**src/rtl/vram_blit_engine_pkg.sv**
```systemverilog
// Shared types and helpers for the VRAM blit engine.
//   addr_t / word_t : 16-bit VRAM address and data word
//   blit_state_t    : blit engine FSM states
//   blit_step       : wrap-around address increment/decrement
//   blit_transp_mask: per-nibble transparency mask (used when BLIT_TRANSP_EN is defined)
package vram_blit_engine_pkg;

  typedef logic [15:0] addr_t;
  typedef logic [15:0] word_t;

  typedef enum logic [1:0] {
    IDLE,
    RD,
    WR,
    DONE
  } blit_state_t;

  // Addresses wrap modulo 2**16 in both directions.
  function automatic addr_t blit_step(input addr_t a, input logic dec);
    return dec ? (a - 16'd1) : (a + 16'd1);
  endfunction

  // A nibble is written only if enabled in the mask and the source nibble is non-zero.
  function automatic logic [3:0] blit_transp_mask(input word_t w, input logic [3:0] m);
    logic [3:0] r;
    r = '0;
    for (int unsigned i = 0; i < 4; i++) begin
      r[i] = m[i] & (w[i*4 +: 4] != 4'h0);
    end
    return r;
  endfunction

endpackage

```
**src/rtl/vram_blit_engine_if.sv**
```systemverilog
// Blit request bus between the blit engine (master) and vram_arb (slave).
//   blit_sel_o     : VRAM request
//   blit_ack_i     : grant ack from arbiter (cycle after grant)
//   blit_wr_o      : request is a write
//   blit_wr_mask_o : nibble write mask
//   blit_addr_o    : request address
//   blit_data_o    : write data
//   vram_data_i    : shared VRAM read data, valid in the ack cycle of a read
interface vram_blit_engine_if;
  import vram_blit_engine_pkg::*;

  logic       blit_sel_o;
  logic       blit_ack_i;
  logic       blit_wr_o;
  logic [3:0] blit_wr_mask_o;
  addr_t      blit_addr_o;
  word_t      blit_data_o;
  word_t      vram_data_i;

  modport master (
    output blit_sel_o, blit_wr_o, blit_wr_mask_o, blit_addr_o, blit_data_o,
    input  blit_ack_i, vram_data_i
  );

  modport slave (
    input  blit_sel_o, blit_wr_o, blit_wr_mask_o, blit_addr_o, blit_data_o,
    output blit_ack_i, vram_data_i
  );

endinterface

```
**src/rtl/vram_blit_engine.sv**
```systemverilog
// VRAM blit engine: linear fill (constant word) or copy (read src, write dst) of
// count_i words through the lowest-priority vram_arb blit port.
// Ports:
//   clk, reset_n_i          : clock, async active-low reset
//   start_i / abort_i       : begin op (ignored while busy) / stop at next ack
//   copy_i, dec_i           : mode and address direction, latched at start
//   src_addr_i, dst_addr_i  : start addresses
//   count_i                 : word count (0 -> immediate done)
//   fill_data_i, wr_mask_i  : fill word and nibble write mask
//   busy_o, done_o          : op in progress / 1-cycle end pulse
//   blit                    : request bus (vram_blit_engine_if.master)
// Configuration macro: BLIT_TRANSP_EN enables copy-mode nibble transparency.
module vram_blit_engine
  import vram_blit_engine_pkg::*;
#(
  parameter int unsigned CNT_W = 16
) (
  input  logic             clk,
  input  logic             reset_n_i,
  input  logic             start_i,
  input  logic             abort_i,
  input  logic             copy_i,
  input  logic             dec_i,
  input  addr_t            src_addr_i,
  input  addr_t            dst_addr_i,
  input  logic [CNT_W-1:0] count_i,
  input  word_t            fill_data_i,
  input  logic [3:0]       wr_mask_i,
  output logic             busy_o,
  output logic             done_o,
  vram_blit_engine_if.master blit
);

  blit_state_t      state_q, state_d;
  addr_t            src_q, src_d, dst_q, dst_d, addr_q, addr_d;
  logic [CNT_W-1:0] cnt_q, cnt_d;
  logic             copy_q, copy_d, dec_q, dec_d, abort_q, abort_d;
  word_t            fill_q, fill_d, data_q, data_d;
  logic [3:0]       mask_q, mask_d, wmask_q, wmask_d;
  logic             sel_q, sel_d, wr_q, wr_d, busy_q, busy_d, done_q, done_d;
  logic             abort_pend, skip;
  logic [3:0]       rmask;

  // Request outputs stay put through the ack cycle (arbiter only grants on sel & ~ack);
  // the next request is registered on the ack edge, giving 2 cycles per access.
  always_comb begin
    state_d = state_q;
    src_d   = src_q;
    dst_d   = dst_q;
    addr_d  = addr_q;
    cnt_d   = cnt_q;
    copy_d  = copy_q;
    dec_d   = dec_q;
    abort_d = abort_q;
    fill_d  = fill_q;
    data_d  = data_q;
    mask_d  = mask_q;
    wmask_d = wmask_q;
    sel_d   = sel_q;
    wr_d    = wr_q;
    busy_d  = busy_q;
    done_d  = 1'b0;
    abort_pend = abort_q | abort_i;
`ifdef BLIT_TRANSP_EN
    rmask = blit_transp_mask(blit.vram_data_i, mask_q);
    skip  = (rmask == 4'h0);
`else
    rmask = mask_q;
    skip  = 1'b0;
`endif

    unique case (state_q)
      IDLE: begin
        sel_d  = 1'b0;
        wr_d   = 1'b0;
        busy_d = 1'b0;
        if (start_i) begin
          if (count_i != '0) begin
            src_d   = src_addr_i;
            dst_d   = dst_addr_i;
            cnt_d   = count_i;
            copy_d  = copy_i;
            dec_d   = dec_i;
            fill_d  = fill_data_i;
            mask_d  = wr_mask_i;
            abort_d = 1'b0;
            busy_d  = 1'b1;
            sel_d   = 1'b1;
            if (copy_i) begin
              state_d = RD;
              addr_d  = src_addr_i;
            end else begin
              state_d = WR;
              wr_d    = 1'b1;
              addr_d  = dst_addr_i;
              data_d  = fill_data_i;
              wmask_d = wr_mask_i;
            end
          end else begin
            state_d = DONE;
            done_d  = 1'b1;
          end
        end
      end

      RD: begin
        abort_d = abort_pend;
        if (blit.blit_ack_i) begin
          src_d = blit_step(src_q, dec_q);
          if (abort_pend) begin
            state_d = DONE;
            done_d  = 1'b1;
            busy_d  = 1'b0;
            sel_d   = 1'b0;
          end else if (skip) begin
            // Fully transparent word: no write, but destination/count still advance.
            dst_d = blit_step(dst_q, dec_q);
            cnt_d = cnt_q - CNT_W'(1);
            if (cnt_q == CNT_W'(1)) begin
              state_d = DONE;
              done_d  = 1'b1;
              busy_d  = 1'b0;
              sel_d   = 1'b0;
            end else begin
              addr_d = src_d;
            end
          end else begin
            state_d = WR;
            wr_d    = 1'b1;
            addr_d  = dst_q;
            data_d  = blit.vram_data_i;
            wmask_d = rmask;
          end
        end
      end

      WR: begin
        abort_d = abort_pend;
        if (blit.blit_ack_i) begin
          dst_d = blit_step(dst_q, dec_q);
          cnt_d = cnt_q - CNT_W'(1);
          if ((cnt_q == CNT_W'(1)) || abort_pend) begin
            state_d = DONE;
            done_d  = 1'b1;
            busy_d  = 1'b0;
            sel_d   = 1'b0;
            wr_d    = 1'b0;
          end else if (copy_q) begin
            state_d = RD;
            wr_d    = 1'b0;
            addr_d  = src_q;
          end else begin
            addr_d  = dst_d;
            data_d  = fill_q;
            wmask_d = mask_q;
          end
        end
      end

      DONE: begin
        state_d = IDLE;
        sel_d   = 1'b0;
        wr_d    = 1'b0;
        busy_d  = 1'b0;
      end

      default: state_d = IDLE;
    endcase
  end

  always_ff @(posedge clk or negedge reset_n_i) begin
    if (!reset_n_i) begin
      state_q <= IDLE;
      src_q   <= '0;
      dst_q   <= '0;
      addr_q  <= '0;
      cnt_q   <= '0;
      copy_q  <= 1'b0;
      dec_q   <= 1'b0;
      abort_q <= 1'b0;
      fill_q  <= '0;
      data_q  <= '0;
      mask_q  <= '0;
      wmask_q <= '0;
      sel_q   <= 1'b0;
      wr_q    <= 1'b0;
      busy_q  <= 1'b0;
      done_q  <= 1'b0;
    end else begin
      state_q <= state_d;
      src_q   <= src_d;
      dst_q   <= dst_d;
      addr_q  <= addr_d;
      cnt_q   <= cnt_d;
      copy_q  <= copy_d;
      dec_q   <= dec_d;
      abort_q <= abort_d;
      fill_q  <= fill_d;
      data_q  <= data_d;
      mask_q  <= mask_d;
      wmask_q <= wmask_d;
      sel_q   <= sel_d;
      wr_q    <= wr_d;
      busy_q  <= busy_d;
      done_q  <= done_d;
    end
  end

  assign busy_o              = busy_q;
  assign done_o              = done_q;
  assign blit.blit_sel_o     = sel_q;
  assign blit.blit_wr_o      = wr_q;
  assign blit.blit_wr_mask_o = wmask_q;
  assign blit.blit_addr_o    = addr_q;
  assign blit.blit_data_o    = data_q;

endmodule

```
**src/flat_wrapper.sv**
```systemverilog
// flat-port wrapper written by rule: the top's interface ports become plain ports
module vram_blit_engine_flat import vram_blit_engine_pkg::*;
#(
  parameter int unsigned CNT_W = 16
)
  (clk, reset_n_i, start_i, abort_i, copy_i, dec_i, src_addr_i, dst_addr_i, count_i, fill_data_i, wr_mask_i, busy_o, done_o, blit_blit_sel_o, blit_blit_wr_o, blit_blit_wr_mask_o, blit_blit_addr_o, blit_blit_data_o, blit_blit_ack_i, blit_vram_data_i);
  vram_blit_engine_if blit_i ();
  input  logic clk;
  input  logic reset_n_i;
  input  logic start_i;
  input  logic abort_i;
  input  logic copy_i;
  input  logic dec_i;
  input  addr_t src_addr_i;
  input  addr_t dst_addr_i;
  input  logic [CNT_W-1:0] count_i;
  input  word_t fill_data_i;
  input  logic [3:0] wr_mask_i;
  output logic busy_o;
  output logic done_o;
  output wire logic [$bits(blit_i.blit_sel_o)-1:0] blit_blit_sel_o;
  output wire logic [$bits(blit_i.blit_wr_o)-1:0] blit_blit_wr_o;
  output wire logic [$bits(blit_i.blit_wr_mask_o)-1:0] blit_blit_wr_mask_o;
  output wire logic [$bits(blit_i.blit_addr_o)-1:0] blit_blit_addr_o;
  output wire logic [$bits(blit_i.blit_data_o)-1:0] blit_blit_data_o;
  input wire logic [$bits(blit_i.blit_ack_i)-1:0] blit_blit_ack_i;
  input wire logic [$bits(blit_i.vram_data_i)-1:0] blit_vram_data_i;
  assign blit_blit_sel_o = blit_i.blit_sel_o;
  assign blit_blit_wr_o = blit_i.blit_wr_o;
  assign blit_blit_wr_mask_o = blit_i.blit_wr_mask_o;
  assign blit_blit_addr_o = blit_i.blit_addr_o;
  assign blit_blit_data_o = blit_i.blit_data_o;
  assign blit_i.blit_ack_i = blit_blit_ack_i;
  assign blit_i.vram_data_i = blit_vram_data_i;
  vram_blit_engine #(.CNT_W(CNT_W)) u_core (.clk(clk), .reset_n_i(reset_n_i), .start_i(start_i), .abort_i(abort_i), .copy_i(copy_i), .dec_i(dec_i), .src_addr_i(src_addr_i), .dst_addr_i(dst_addr_i), .count_i(count_i), .fill_data_i(fill_data_i), .wr_mask_i(wr_mask_i), .busy_o(busy_o), .done_o(done_o), .blit(blit_i));
endmodule
```
**config.mk**
```make
export PLATFORM = ihp-sg13g2
export DESIGN_NAME = vram_blit_engine_flat
export DESIGN_NICKNAME = d
export VERILOG_FILES = /design/src/rtl/vram_blit_engine_pkg.sv /design/src/rtl/vram_blit_engine_if.sv /design/src/rtl/vram_blit_engine.sv /design/src/flat_wrapper.sv
export SDC_FILE = /design/constraint.sdc
export NUM_CORES = 1
export LEC_CHECK = 0
export BUFFER_PORTS_ARGS = -buffer_cell sg13g2_buf_2
export CELL_PAD_IN_SITES_DETAIL_PLACEMENT = 1
export CELL_PAD_IN_SITES_GLOBAL_PLACEMENT = 1
export CORE_ASPECT_RATIO = 0.7
export CORE_MARGIN = 20
export CORE_UTILIZATION = 42
export CTS_CLUSTER_DIAMETER = 40
export DETAILED_ROUTE_END_ITERATION = 7
export PLACE_DENSITY_LB_ADDON = 0.3
export SKIP_LAST_GASP = 1
export SLEW_MARGIN = 5
export SYNTH_ARGS = -nofsm -noshare
export SYNTH_HDL_FRONTEND = slang
export SYNTH_SLANG_ARGS = --single-unit
```
**constraint.sdc**
```tcl
create_clock -name clk -period 1.3 [get_ports clk]
set_input_delay 0.065 -clock clk [delete_from_list [all_inputs] [get_ports clk]]
set_output_delay 0.065 -clock clk [all_outputs]
set_load 0.02 [all_outputs]
```
==> After elaboration in Yosys (flattened, before gate mapping) <==
Index checks and enable logic that the tools add are counted.
{ "classes": {"n_reduce_logical": 17, "bitwise": 1, "n_addsub": 5, "n_eq_ne": 15, "mux": 76} }
{ "ops": {"columns": ["op", "n"], "rows": [
  ["16-bit 2-to-1 mux", 27],
  ["16-bit case mux with 2 select lines", 3],
  ["16-bit case mux with 3 select lines", 2],
  ["16-bit by 1-bit subtractor with 16-bit output (second input constant)", 3],
  ["16-bit by 1-bit adder with 16-bit output (second input constant)", 2],
  ["4-bit 2-to-1 mux", 8],
  ["1-bit 2-to-1 mux", 23],
  ["4-bit AND reduction", 5],
  ["16-bit by 1-bit equality test with 1-bit output (second input constant)", 1],
  ["16-bit nonzero test", 1],
  ["2-bit 2-to-1 mux", 7],
  ["2-bit inequality test (second input constant)", 7],
  ["4-bit case mux with 3 select lines", 1],
  ["9-bit AND reduction", 1],
  ["1-bit case mux with 4 select lines", 2],
  ["2-bit case mux with 4 select lines", 1],
  ["7-bit AND reduction", 1],
  ["2-bit by 1-bit inequality test with 1-bit output (second input constant)", 3],
  ["3-bit AND reduction", 2],
  ["2-bit nonzero test", 3],
  ["2-bit equality test (second input constant)", 2],
  ["3-bit by 1-bit inequality test with 1-bit output (second input constant)", 1],
  ["1-bit case mux with 3 select lines", 1],
  ["3-bit nonzero test", 1],
  ["other kinds (6)", 6]
]} }
{ "totals": {"ff_bits": 112, "elab_cells": 129} }

==> Depth between registers and ports, before layout <==
Gate-level depths: netlist of the first run.
{ "logic_depth": {"depth_word": 6, "mapped_depth": 10, "ltp_nobuf": 6} }

==> Worst setup path after synthesis of the first run <==
No wires, ideal clock.
{ "synth_timing": {"kind": "reg-to-reg", "start": "reg u_core.dst_q[2]", "end": "reg u_core.dst_q[15]", "slack_ps": 38, "t_arrival_ps": 1146, "n_path_buf": 2, "stages_incl_launch_ff": 9, "path_cell_list": "dfrbpq_1 buf_16 nand4_1 buf_4 nor4_2 nand4_1 a21oi_1 a21o_2 a21o_1"} }
{ "synth_via": {"elab_chain_len": 4, "word_cells_on_any_way": 5} }
{ "synth_lines": {"columns": ["item", "line_no", "text"], "rows": [
  ["start: declaration", "vram_blit_engine.sv:35", "addr_t src_q, src_d, dst_q, dst_d, addr_q, addr_d;"],
  ["start signal: assignment", "vram_blit_engine.sv:192", "dst_q <= dst_d;"],
  ["16-bit by 1-bit adder with 16-bit output / 16-bit by 1-bit subtractor with 16-bit output (equally long branches)", "vram_blit_engine_pkg.sv:20", "return dec ? (a - 16'd1) : (a + 16'd1);"],
  ["16-bit 2-to-1 mux *", "vram_blit_engine_pkg.sv:20", null],
  ["16-bit 2-to-1 mux *", "vram_blit_engine.sv:139", "if (blit.blit_ack_i) begin"],
  ["16-bit case mux with 2 select lines *", "vram_blit_engine.sv:72", "unique case (state_q)"]
]} }
Every way passes the cells marked *; elsewhere a longest branch is shown, timed or not. The select of a mux whose other input is x is not followed.
A chain may end at the register's enable or synchronous reset.

==> Worst setup path in the final report of the first run <==
{ "layout_timing": {"start": "reg u_core.dst_q[1]", "end": "reg u_core.addr_q[9] (netlist: u_core.blit.blit_addr_o[9])"} }
{ "layout_via": {"elab_chain_len": 6, "word_cells_on_any_way": 7} }
{ "layout_lines": {"columns": ["item", "line_no", "text"], "rows": [
  ["16-bit by 1-bit adder with 16-bit output / 16-bit by 1-bit subtractor with 16-bit output (equally long branches)", "vram_blit_engine_pkg.sv:20", null],
  ["16-bit 2-to-1 mux *", "vram_blit_engine_pkg.sv:20", null],
  ["16-bit 2-to-1 mux *", "vram_blit_engine.sv:148", "end else if (copy_q) begin"],
  ["16-bit 2-to-1 mux *", "vram_blit_engine.sv:142", "if ((cnt_q == CNT_W'(1)) || abort_pend) begin"],
  ["16-bit 2-to-1 mux *", "vram_blit_engine.sv:139", null],
  ["16-bit case mux with 3 select lines *", "vram_blit_engine.sv:72", null],
  ["end signal: assignment", "vram_blit_engine.sv:193", "addr_q <= addr_d;"],
  ["end: declaration", "vram_blit_engine.sv:35", null]
]} }
Marks and branches as above.

==> results by stage, run 1 <==
Global route:
- Across every metal layer, demand over resource in global routing totals 0.107.
- The first global-routing pass estimated 63.6 mm of wire.
- After global routing the overflow that remains totals 0.
- The number of antenna violations at the first check in global routing is 0.
- The number of global-route vias before repair came to 8785.
- The pin count of the biggest net entering global routing is 17.

STA:
- The number of hold violations in the final report is 0.
- Dividing the final minimum period by the clock period gives 1.12.
- The final number of max-transition violations came to 0.
- Final hold analysis gives a worst-case slack of 0.0138 ns.
- Setup repair after global routing could not meet its margin everywhere.
- The max-fanout violation count is 1.
- The count of endpoints failing setup in the final report is between 40 and 50.
- For this run, the top clock speed supported by timing is 690 MHz.
- The worst path setup slack after routing is -0.150 ns.
- The measured slew at the worst slew-check pin is between 0.2 and 0.3 ns.
- The worst path in the final design needs a cycle of between 1 and 1.5 ns, including I/O delays and setup.
- The remaining max-slew budget at the tightest pin is 0.888.
- The post-route clock skew is around 0.013 ns.

Min path:
- The path class of the tightest hold or removal check is in2reg.
- Counting instances, the worst hold path has a depth of 3.

Logic synthesis:
- The sequential share of the synthesized area is 0.382.
- The post-synthesis sequential element count is 112.
- The predominant post-synthesis flop cell is sg13g2_dfrbpq_1.
- The cell area that synthesis handed to floorplanning was about 14000 um2.
- The average instance in the mapped netlist occupies 15.3 um2.
- Synthesis produced about 940 cells.
- The count of distinct cell types in the synthesized netlist is 36.
- Counting every net in the synthesized netlist gives ~1000.
- The number of warnings printed during yosys synthesis is 1.

CTS:
- The clock insertion delay at the later pin of the skew report is 0.30 ns.
- Counting every sink on the clock net gives about 110.
- The H-tree depth is 4.
- Buffers inserted during clock tree synthesis total 17.
- The clock passes through at most 2 buffers.
- The root buffer cell is sg13g2_buf_8.
- Clock-pin slew was measured on the worst setup and hold paths at about 0.030 ns.
- TritonCTS built the clock tree.

Run status:
- The checks that failed: fanout limit, setup timing.
- The flow ran to the end, but the final reports show violations.

Finish:
- The area growth from synthesis to final layout is 30.6%.
- 0 antenna diodes ended up in the layout.
- In the final layout, the share of cells above drive strength 1 is 0.253.
- The final net count is between 1000 and 1500.

Detailed routing:
- The total wire length after detailed routing is between 40 and 50 mm.
- Using the TritonRoute via totals, the vias-per-cell ratio works out to around 6.4.
- The first detailed-routing pass took 5 iterations.
- Dividing the detail-routed wire length by the instance count gives 32.7 um.
- For this block, the via count after detailed routing is about 8400.
- In this run, the number of DRC markers left after iteration 0 of detailed routing was 420.
- The remaining antenna violation count is 0.
- The remaining design rule violation count is 0.

Power and ir drop:
- The power per cell area is around 1100 nW/um2.
- The portion of total power attributed to sequential cells is 0.369.
- The leakage power is between 900 and 1000 nW.
- Of the total power, the share spent switching nets is 0.356.
- For this design the total switching power over the nets is around 7.6 mW.
- The internal power of the cells totals between 10 and 15 mW.
- The largest voltage drop on the vdd net is roughly 0.021 V.
- The total power consumption of the routed design is 21.4 mW.
- The share of total power dissipated in the clock network is 0.134.
- Of the total power, combinational logic draws 0.496.

Worst setup path:
- STA puts the critical path data required time at around 1.5 ns.
- The kind of end point of the critical path is a register.
- The largest fanout on the critical path is 4.
- The startpoint-to-endpoint class of the critical path is reg2reg.
- The data arrival time at the worst-slack endpoint is roughly 1.6 ns.
- The cell count of the worst reg-to-reg path is 8.
- The nature of the critical path startpoint is a register.

Placement:
- Before CTS, the worst setup slack after placement is -0.208 ns.
- The routability-driven placement congestion ratio is around 0.54.
- The total of buffers placed on input and output ports is 130.
- The wire-length estimate of the detail-placed layout is ~33 mm.

Floorplan:
- The total die area is 50900 um2.
- The floorplan die height is 195 um.
- From left edge to right edge, the die measures approximately 260 um.
- The tap cell count is 0.
- The number of placed I/O pins is around 130.
- Row generation in the floorplan step produced 40 rows.
- After floorplanning, the core was sized to cover roughly 33000 um2.
- The starting utilization of the core area is 0.431.

Run:
- The count of maximum capacitance violations is 0.
registers in the layout, summed over array words and instances (netlist names):
register,count
u_core.cnt_q,16
u_core.src_q,16
u_core.busy_o,1
u_core.dst_q,16
u_core.mask_q,4
u_core.state_q,2
u_core.done_o,1
u_core.copy_q,1
u_core.dec_q,1
u_core.blit.blit_wr_mask_o,4
u_core.blit.blit_wr_o,1
u_core.blit.blit_data_o,16
u_core.blit.blit_addr_o,16
u_core.fill_q,16
u_core.abort_q,1
synthesized netlist by cell type, types with 20 or more instances:
cell / number / area, um2
sg13g2_a21oi_1: 78 / 708
sg13g2_a22oi_1: 47 / 510
sg13g2_buf_1: 47 / 341
sg13g2_buf_2: 20 / 181
sg13g2_buf_8: 21 / 495
sg13g2_dfrbpq_1: 112 / 5490
sg13g2_inv_1: 33 / 180
sg13g2_mux2_1: 101 / 1830
sg13g2_nand2_1: 44 / 319
sg13g2_nand2b_1: 32 / 290
sg13g2_nand3_1: 33 / 299
sg13g2_nor2_1: 79 / 573
sg13g2_nor4_1: 20 / 218
sg13g2_o21ai_1: 128 / 1160
placed cells by master, fill, tap and decap left out, drive strengths merged, types with 23 or more instances in the layout:
cell type / count
a21oi: 80
a22oi: 47
buf: 442
dfrbpq: 112
dlygate4sd3: 31
inv: 35
mux2: 101
nand2: 44
nand2b: 32
nand3: 33
nor2: 81
nor4: 23
o21ai: 128
final timing paths:
| kind | from | endpoint | slack (ns) |
|---|---|---|---|
| min in group asynchronous | reset_n_i | u_core.cnt_q[8] | 0.03 |
| max reg2reg | u_core.dst_q[1] | u_core.blit.blit_addr_o[9] | -0.15 |
| min reg2reg | u_core.blit.blit_addr_o[12] | u_core.blit.blit_addr_o[12] | 0.30 |
| max in group asynchronous | reset_n_i | u_core.blit.blit_data_o[11] | 0.78 |
| max | u_core.dst_q[1] | u_core.blit.blit_addr_o[9] | -0.15 |
| min | count_i[7] | u_core.cnt_q[7] | 0.01 |
layout make-up:
type	instances	area (um2)
fillers	2311	14600
multi-input cells	693	7780
flip-flops and latches	112	5510
repair buffers	456	4530
clock buffers	17	749
inverters	35	196
critical path, cell delays in order (launching register included):
cell,delay (ns)
sg13g2_dfrbpq_1,0.24
sg13g2_nand2_2,0.11
sg13g2_buf_1,0.11
sg13g2_nor4_2,0.17
sg13g2_mux2_1,0.17
sg13g2_xnor2_1,0.09
sg13g2_buf_2,0.09
sg13g2_o21ai_1,0.20
sg13g2_mux2_1,0.14
power by group through the flow:
stage | clock, mW | sequential [mW] | combinational [mW]
2_1_floorplan | 0 | 7.90 | 6.17
3_3_place_gp | 0 | 7.79 | 9.12
3_5_place_dp | 0 | 7.83 | 9.42
4_1_cts | 2.90 | 7.83 | 9.87
5_1_grt | 3.03 | 8.04 | 11.5
6_report | 2.87 | 7.92 | 10.6
cell families after synthesis:
kind of cell | after synthesis | share of synthesized area
AOI/OAI and AO/OA | 274 | 0.185
xor gates and xnor gates | 15 | 0.0151
buffers and inverters | 134 | 0.0997
DFF | 112 | 0.382
muxes | 101 | 0.127
and+or+nand+nor | 303 | 0.191
per-layer routing:
layer   vias up  global-route usage  wire length, um
Metal1     4157                   -                -
Metal2     4055               0.242            21200
Metal3      164               0.190            20800
Metal4        2            0.000592              834
Metal5        -                   0               12
stage by stage:
step | setup TNS [ns] | std cells | util | area (um2)
5_1_grt | -5.52 | 1313 | 0.562 | 18800
3_5_place_dp | -3.57 | 1230 | 0.497 | 16600
6_report | -1.76 | 1313 | 0.562 | 18800
2_1_floorplan | 0 | 939 | - | 14400
4_1_cts | -0.689 | 1295 | 0.546 | 18200
3_3_place_gp | -1.69 | 1230 | 0.497 | 16600
what timing repair did:
item	4_1_cts	5_1_grt
setup endpoints to repair	55	79
hold buffers	30	1
resized for setup	43	82
pin swaps	33	44
setup buffers	22	22
endpoints found under the hold margin	30	1
(Power assumes the default switching activity.)
==> inputs of run 2 (changes only) <==
--- a/config.mk
+++ b/config.mk
@@ -5,6 +5,7 @@
 export SDC_FILE = /design/constraint.sdc
 export NUM_CORES = 1
 export LEC_CHECK = 0
+export ABC_CLOCK_PERIOD_IN_PS = 1300
 export BUFFER_PORTS_ARGS = -buffer_cell sg13g2_buf_2
 export CELL_PAD_IN_SITES_DETAIL_PLACEMENT = 1
 export CELL_PAD_IN_SITES_GLOBAL_PLACEMENT = 1
@@ -19,3 +20,4 @@
 export SYNTH_ARGS = -nofsm -noshare
 export SYNTH_HDL_FRONTEND = slang
 export SYNTH_SLANG_ARGS = --single-unit
+export TNS_END_PERCENT = 10
==> run 2 against run 1 <==
  * The flow still finishes with violations (fanout limit, setup timing)
  * Combinational power is 6% lower
  * Worst setup slack worse by 0.0039 ns
  * Power is 2.9% lower
  * Final area is 2.6% lower
  * Routed wire length is 2.6% lower
  * Clock power hardly changed
  * Die area stayed put
  * First-iteration DRC count is 6.9% higher
  * Global-route usage is 0.12 points lower
  * Largest power group unchanged
==> results by stage, run 2 (synthesis results as in run 1) <==
Global route:
- The remaining global-route overflow is 0 (unchanged).
- The number of global-route vias before repair was 8741 (was 8785).
- The pin count of the biggest net entering global routing was 17 (unchanged).
- The number of antenna violations at the first check in global routing came to 0 (unchanged).
- The first-pass GRT wire length is 63.0 mm (was 63.6 mm).
- The global router's overall resource usage is 0.106 (was 0.107).

STA:
- The post-route clock skew is 0.0125 ns (was 0.0126 ns).
- The measured slew at the worst slew-check pin is 0.268 ns (was 0.282 ns).
- The post-route worst hold slack is 0.0131 ns (was 0.0138 ns).
- The portion of the clock cycle consumed by the worst path in the final layout came to 1.12 (about the same).
- The remaining max-slew budget at the tightest pin was 0.893 (was 0.888).
- The max-fanout violation count came to 1 (unchanged).
- The count of endpoints failing setup in the final report was 48 (was 44).
- The number of hold violations in the final report came to 0 (unchanged).
- The highest attainable clock frequency is 688 MHz (was 690 MHz).
- The final number of max-transition violations is 0 (unchanged).
- The worst path setup slack after routing is -0.154 ns (was -0.150 ns).
- The post-route minimum period came to 1.45 ns (about the same).
- Setup repair after global routing missed its margin: true (unchanged).

Worst setup path:
- The largest fanout on the critical path came to 4 (unchanged).
- Series of cell instances along the critical path: nand2_1 -> buf_1 -> nor4_2 -> mux2_1 -> xnor2_1 -> buf_2 -> o21ai_1 -> mux2_1 (was nand2_2 -> buf_1 -> nor4_2 -> mux2_1 -> xnor2_1 -> buf_2 -> o21ai_1 -> mux2_1).
- The startpoint of the worst-slack reg-to-reg timing path is u_core.dst_q[1] (unchanged).
- The most common cell type on the critical path was sg13g2_mux2_1 (unchanged).
- The cell class contributing the biggest share of worst-path delay is multiplexers (unchanged).
- The data arrival time at the worst-slack endpoint is 1.64 ns (was 1.63 ns).
- The end point of the critical path is u_core.blit.blit_addr_o[9] (unchanged).
- The startpoint-to-endpoint class of the critical path is reg2reg (unchanged).
- The biggest cell delay along the critical path is 0.23 ns (was 0.24 ns).
- The capturing point of the worst reg2reg path is u_core.blit.blit_addr_o[9] (unchanged).
- The nature of the critical path startpoint is a register (unchanged).
- The cell count of the worst reg-to-reg path is 8 (unchanged).
- The cell with the biggest individual delay on the critical path is sg13g2_dfrbpq_1 (unchanged).
- The number of gates on the worst path with buffers counted is 8 (unchanged).
- The reg2reg setup slack is -0.15 ns (about the same).
- The critical path startpoint is u_core.dst_q[1] (unchanged).
- The required time at the worst-slack endpoint came to 1.48 ns (about the same).
- The count of buffer and inverter cells on the critical path is 2 (unchanged).
- The kind of end point of the critical path is a register (unchanged).

Run status:
- Violated checks: fanout limit, setup timing (unchanged).
- Run status: complete, but fails checks (unchanged).

Finish:
- The leading cell type in the layout, fill and taps excluded is sg13g2_buf_1 (unchanged).
- The share of layout cells above drive strength 1 was 0.213 (was 0.253).
- The number of fill cells in the layout is 2341 (was 2311).
- The final net count is 1393 (was 1406).
- The number of diodes was 0 (unchanged).
- The area growth from synthesis to final layout came to 27.2% (was 30.6%).
- Most frequent cells in the layout: sg13g2_buf_1, sg13g2_buf_2, sg13g2_o21ai_1 (unchanged).
- The post-route non-filler standard cell count is 1300 (was 1313).

CTS:
- The clock tree from TritonCTS is built (unchanged).
- The number of sinks driven by the clock tree is 112 (unchanged).
- The number of buffers inserted during clock tree synthesis is 17 (unchanged).
- The clock-pin slew reported for the worst setup and hold paths after clock tree synthesis is 0.03 ns (about the same).
- The H-tree depth is 4 (unchanged).
- The buffer depth of the longest clock path came to 2 (unchanged).
- The root buffer cell is sg13g2_buf_8 (unchanged).
- The clock insertion delay at the later pin of the skew report is 0.30 ns (about the same).

Min path:
- The cell depth of the worst min-delay path is 3 (unchanged).
- The class of the tightest hold or removal check is in2reg (unchanged).

Floorplan:
- The x dimension of the die is 261 um (unchanged).
- The floorplan die height is 195 um (unchanged).
- The starting utilization of the core area was 0.431 (unchanged).
- The number of placed I/O pins was 131 (unchanged).
- The number of rows created at floorplan is 40 (unchanged).
- The tap cell count was 0 (unchanged).
- The standard cell core area is 33400 um2 (unchanged).
- The total die area is 50900 um2 (unchanged).

Placement:
- The post-placement setup slack is -0.208 ns (unchanged).
- The routability-driven placement congestion ratio is 0.541 (unchanged).
- The total of buffers placed on input and output ports is 130 (unchanged).
- The total half-perimeter wirelength after legalization and detailed placement is 33.2 mm (unchanged).
- The cell count after placement is 1230 (unchanged).

Power and ir drop:
- The power per cell area is 1140 nW/um2 (about the same).
- The leakage power is 929 nW (was 909 nW).
- The total power consumption of the routed design came to 20.8 mW (was 21.4 mW).
- The largest voltage drop on the vdd net was 0.0213 V (was 0.0215 V).

Detailed routing:
- The vias after detailed routing is 8225 (was 8378).
- The post-detailed-route wirelength per cell is 32.1 um (was 32.7 um).
- The number of search-and-repair iterations in the first detailed-routing pass is 4 (was 5).
- The post-detailed-route via-to-cell ratio came to 6.33 (was 6.38).
- The remaining antenna violation count is 0 (unchanged).
- The remaining design rule violation count is 0 (unchanged).
- The total wire length after detailed routing is 41.8 mm (was 42.9 mm).
- The initial detailed-routing violation count was 449 (was 420).

Run:
- The count of maximum capacitance violations is 0 (unchanged).
-- run 2: cell types whose count changed in the layout (fill, tap and decap cells not counted), sizes merged --
cell / before / now
buf: 442 / 429
-- run 2: where the power goes --
group	switching, mW	internal (mW)	total (mW)
logic	5.58	4.46	10.0
registers	0.793	7.08	7.87
clock network	1.04	1.84	2.88
-- run 2: per-layer routing --
metal   GRT usage  share of wire  wire, um  up-vias
Metal1          -              -         -     4123
Metal2      0.237           0.48     20100     3931
Metal3      0.190           0.49     20600      171
Metal4   0.000169          0.024       986        0
Metal5          0              0         0        -
-- run 2: how the worst min path moves through the flow --
stage,start,endpoint,slack [ns]
5_1_grt,count_i[8],u_core.cnt_q[8],0.005
3_3_place_gp,wr_mask_i[0],u_core.mask_q[0],0.28
3_5_place_dp,wr_mask_i[0],u_core.mask_q[0],0.28
2_1_floorplan,reset_n_i,u_core.abort_q,0.16
4_1_cts,count_i[7],u_core.cnt_q[7],0.002
6_report,count_i[7],u_core.cnt_q[7],0.01
-- run 2: cell type report --
class                      instances  area [um2]  area share
clock buffer                      17         749      0.0410
multi-input combinational        693        7650       0.418
sequential                       112        5510       0.301
timing repair buffer             443        4180       0.229
inverter                          35         196      0.0107
-- run 2: stage by stage --
step / instance area [um2] / util / setup TNS, ns
3_5_place_dp: 16600 / 0.497 / -3.57
2_1_floorplan: 14400 / - / 0
5_1_grt: 18300 / 0.548 / -6.98
4_1_cts: 18000 / 0.540 / -2.13
6_report: 18300 / 0.548 / -2.31
3_3_place_gp: 16600 / 0.497 / -1.69
-- run 2: worst register-to-register path, delay by kind of cell (launching register included) --
family	cells	stage delay, ns
xor+xnor	1	0.09
compound gates	1	0.19
simple gates	2	0.30
flops	1	0.23
buf+inv	2	0.21
mux	2	0.31
-- run 2: repair_timing --
action | 4_1_cts | 5_1_grt
endpoints found under the hold margin | 30 | 1
pin swaps | 12 | 25
setup endpoints to repair | 55 | 85
hold buffers | 30 | 1
setup buffers | 10 | 13
resized for setup | 20 | 34
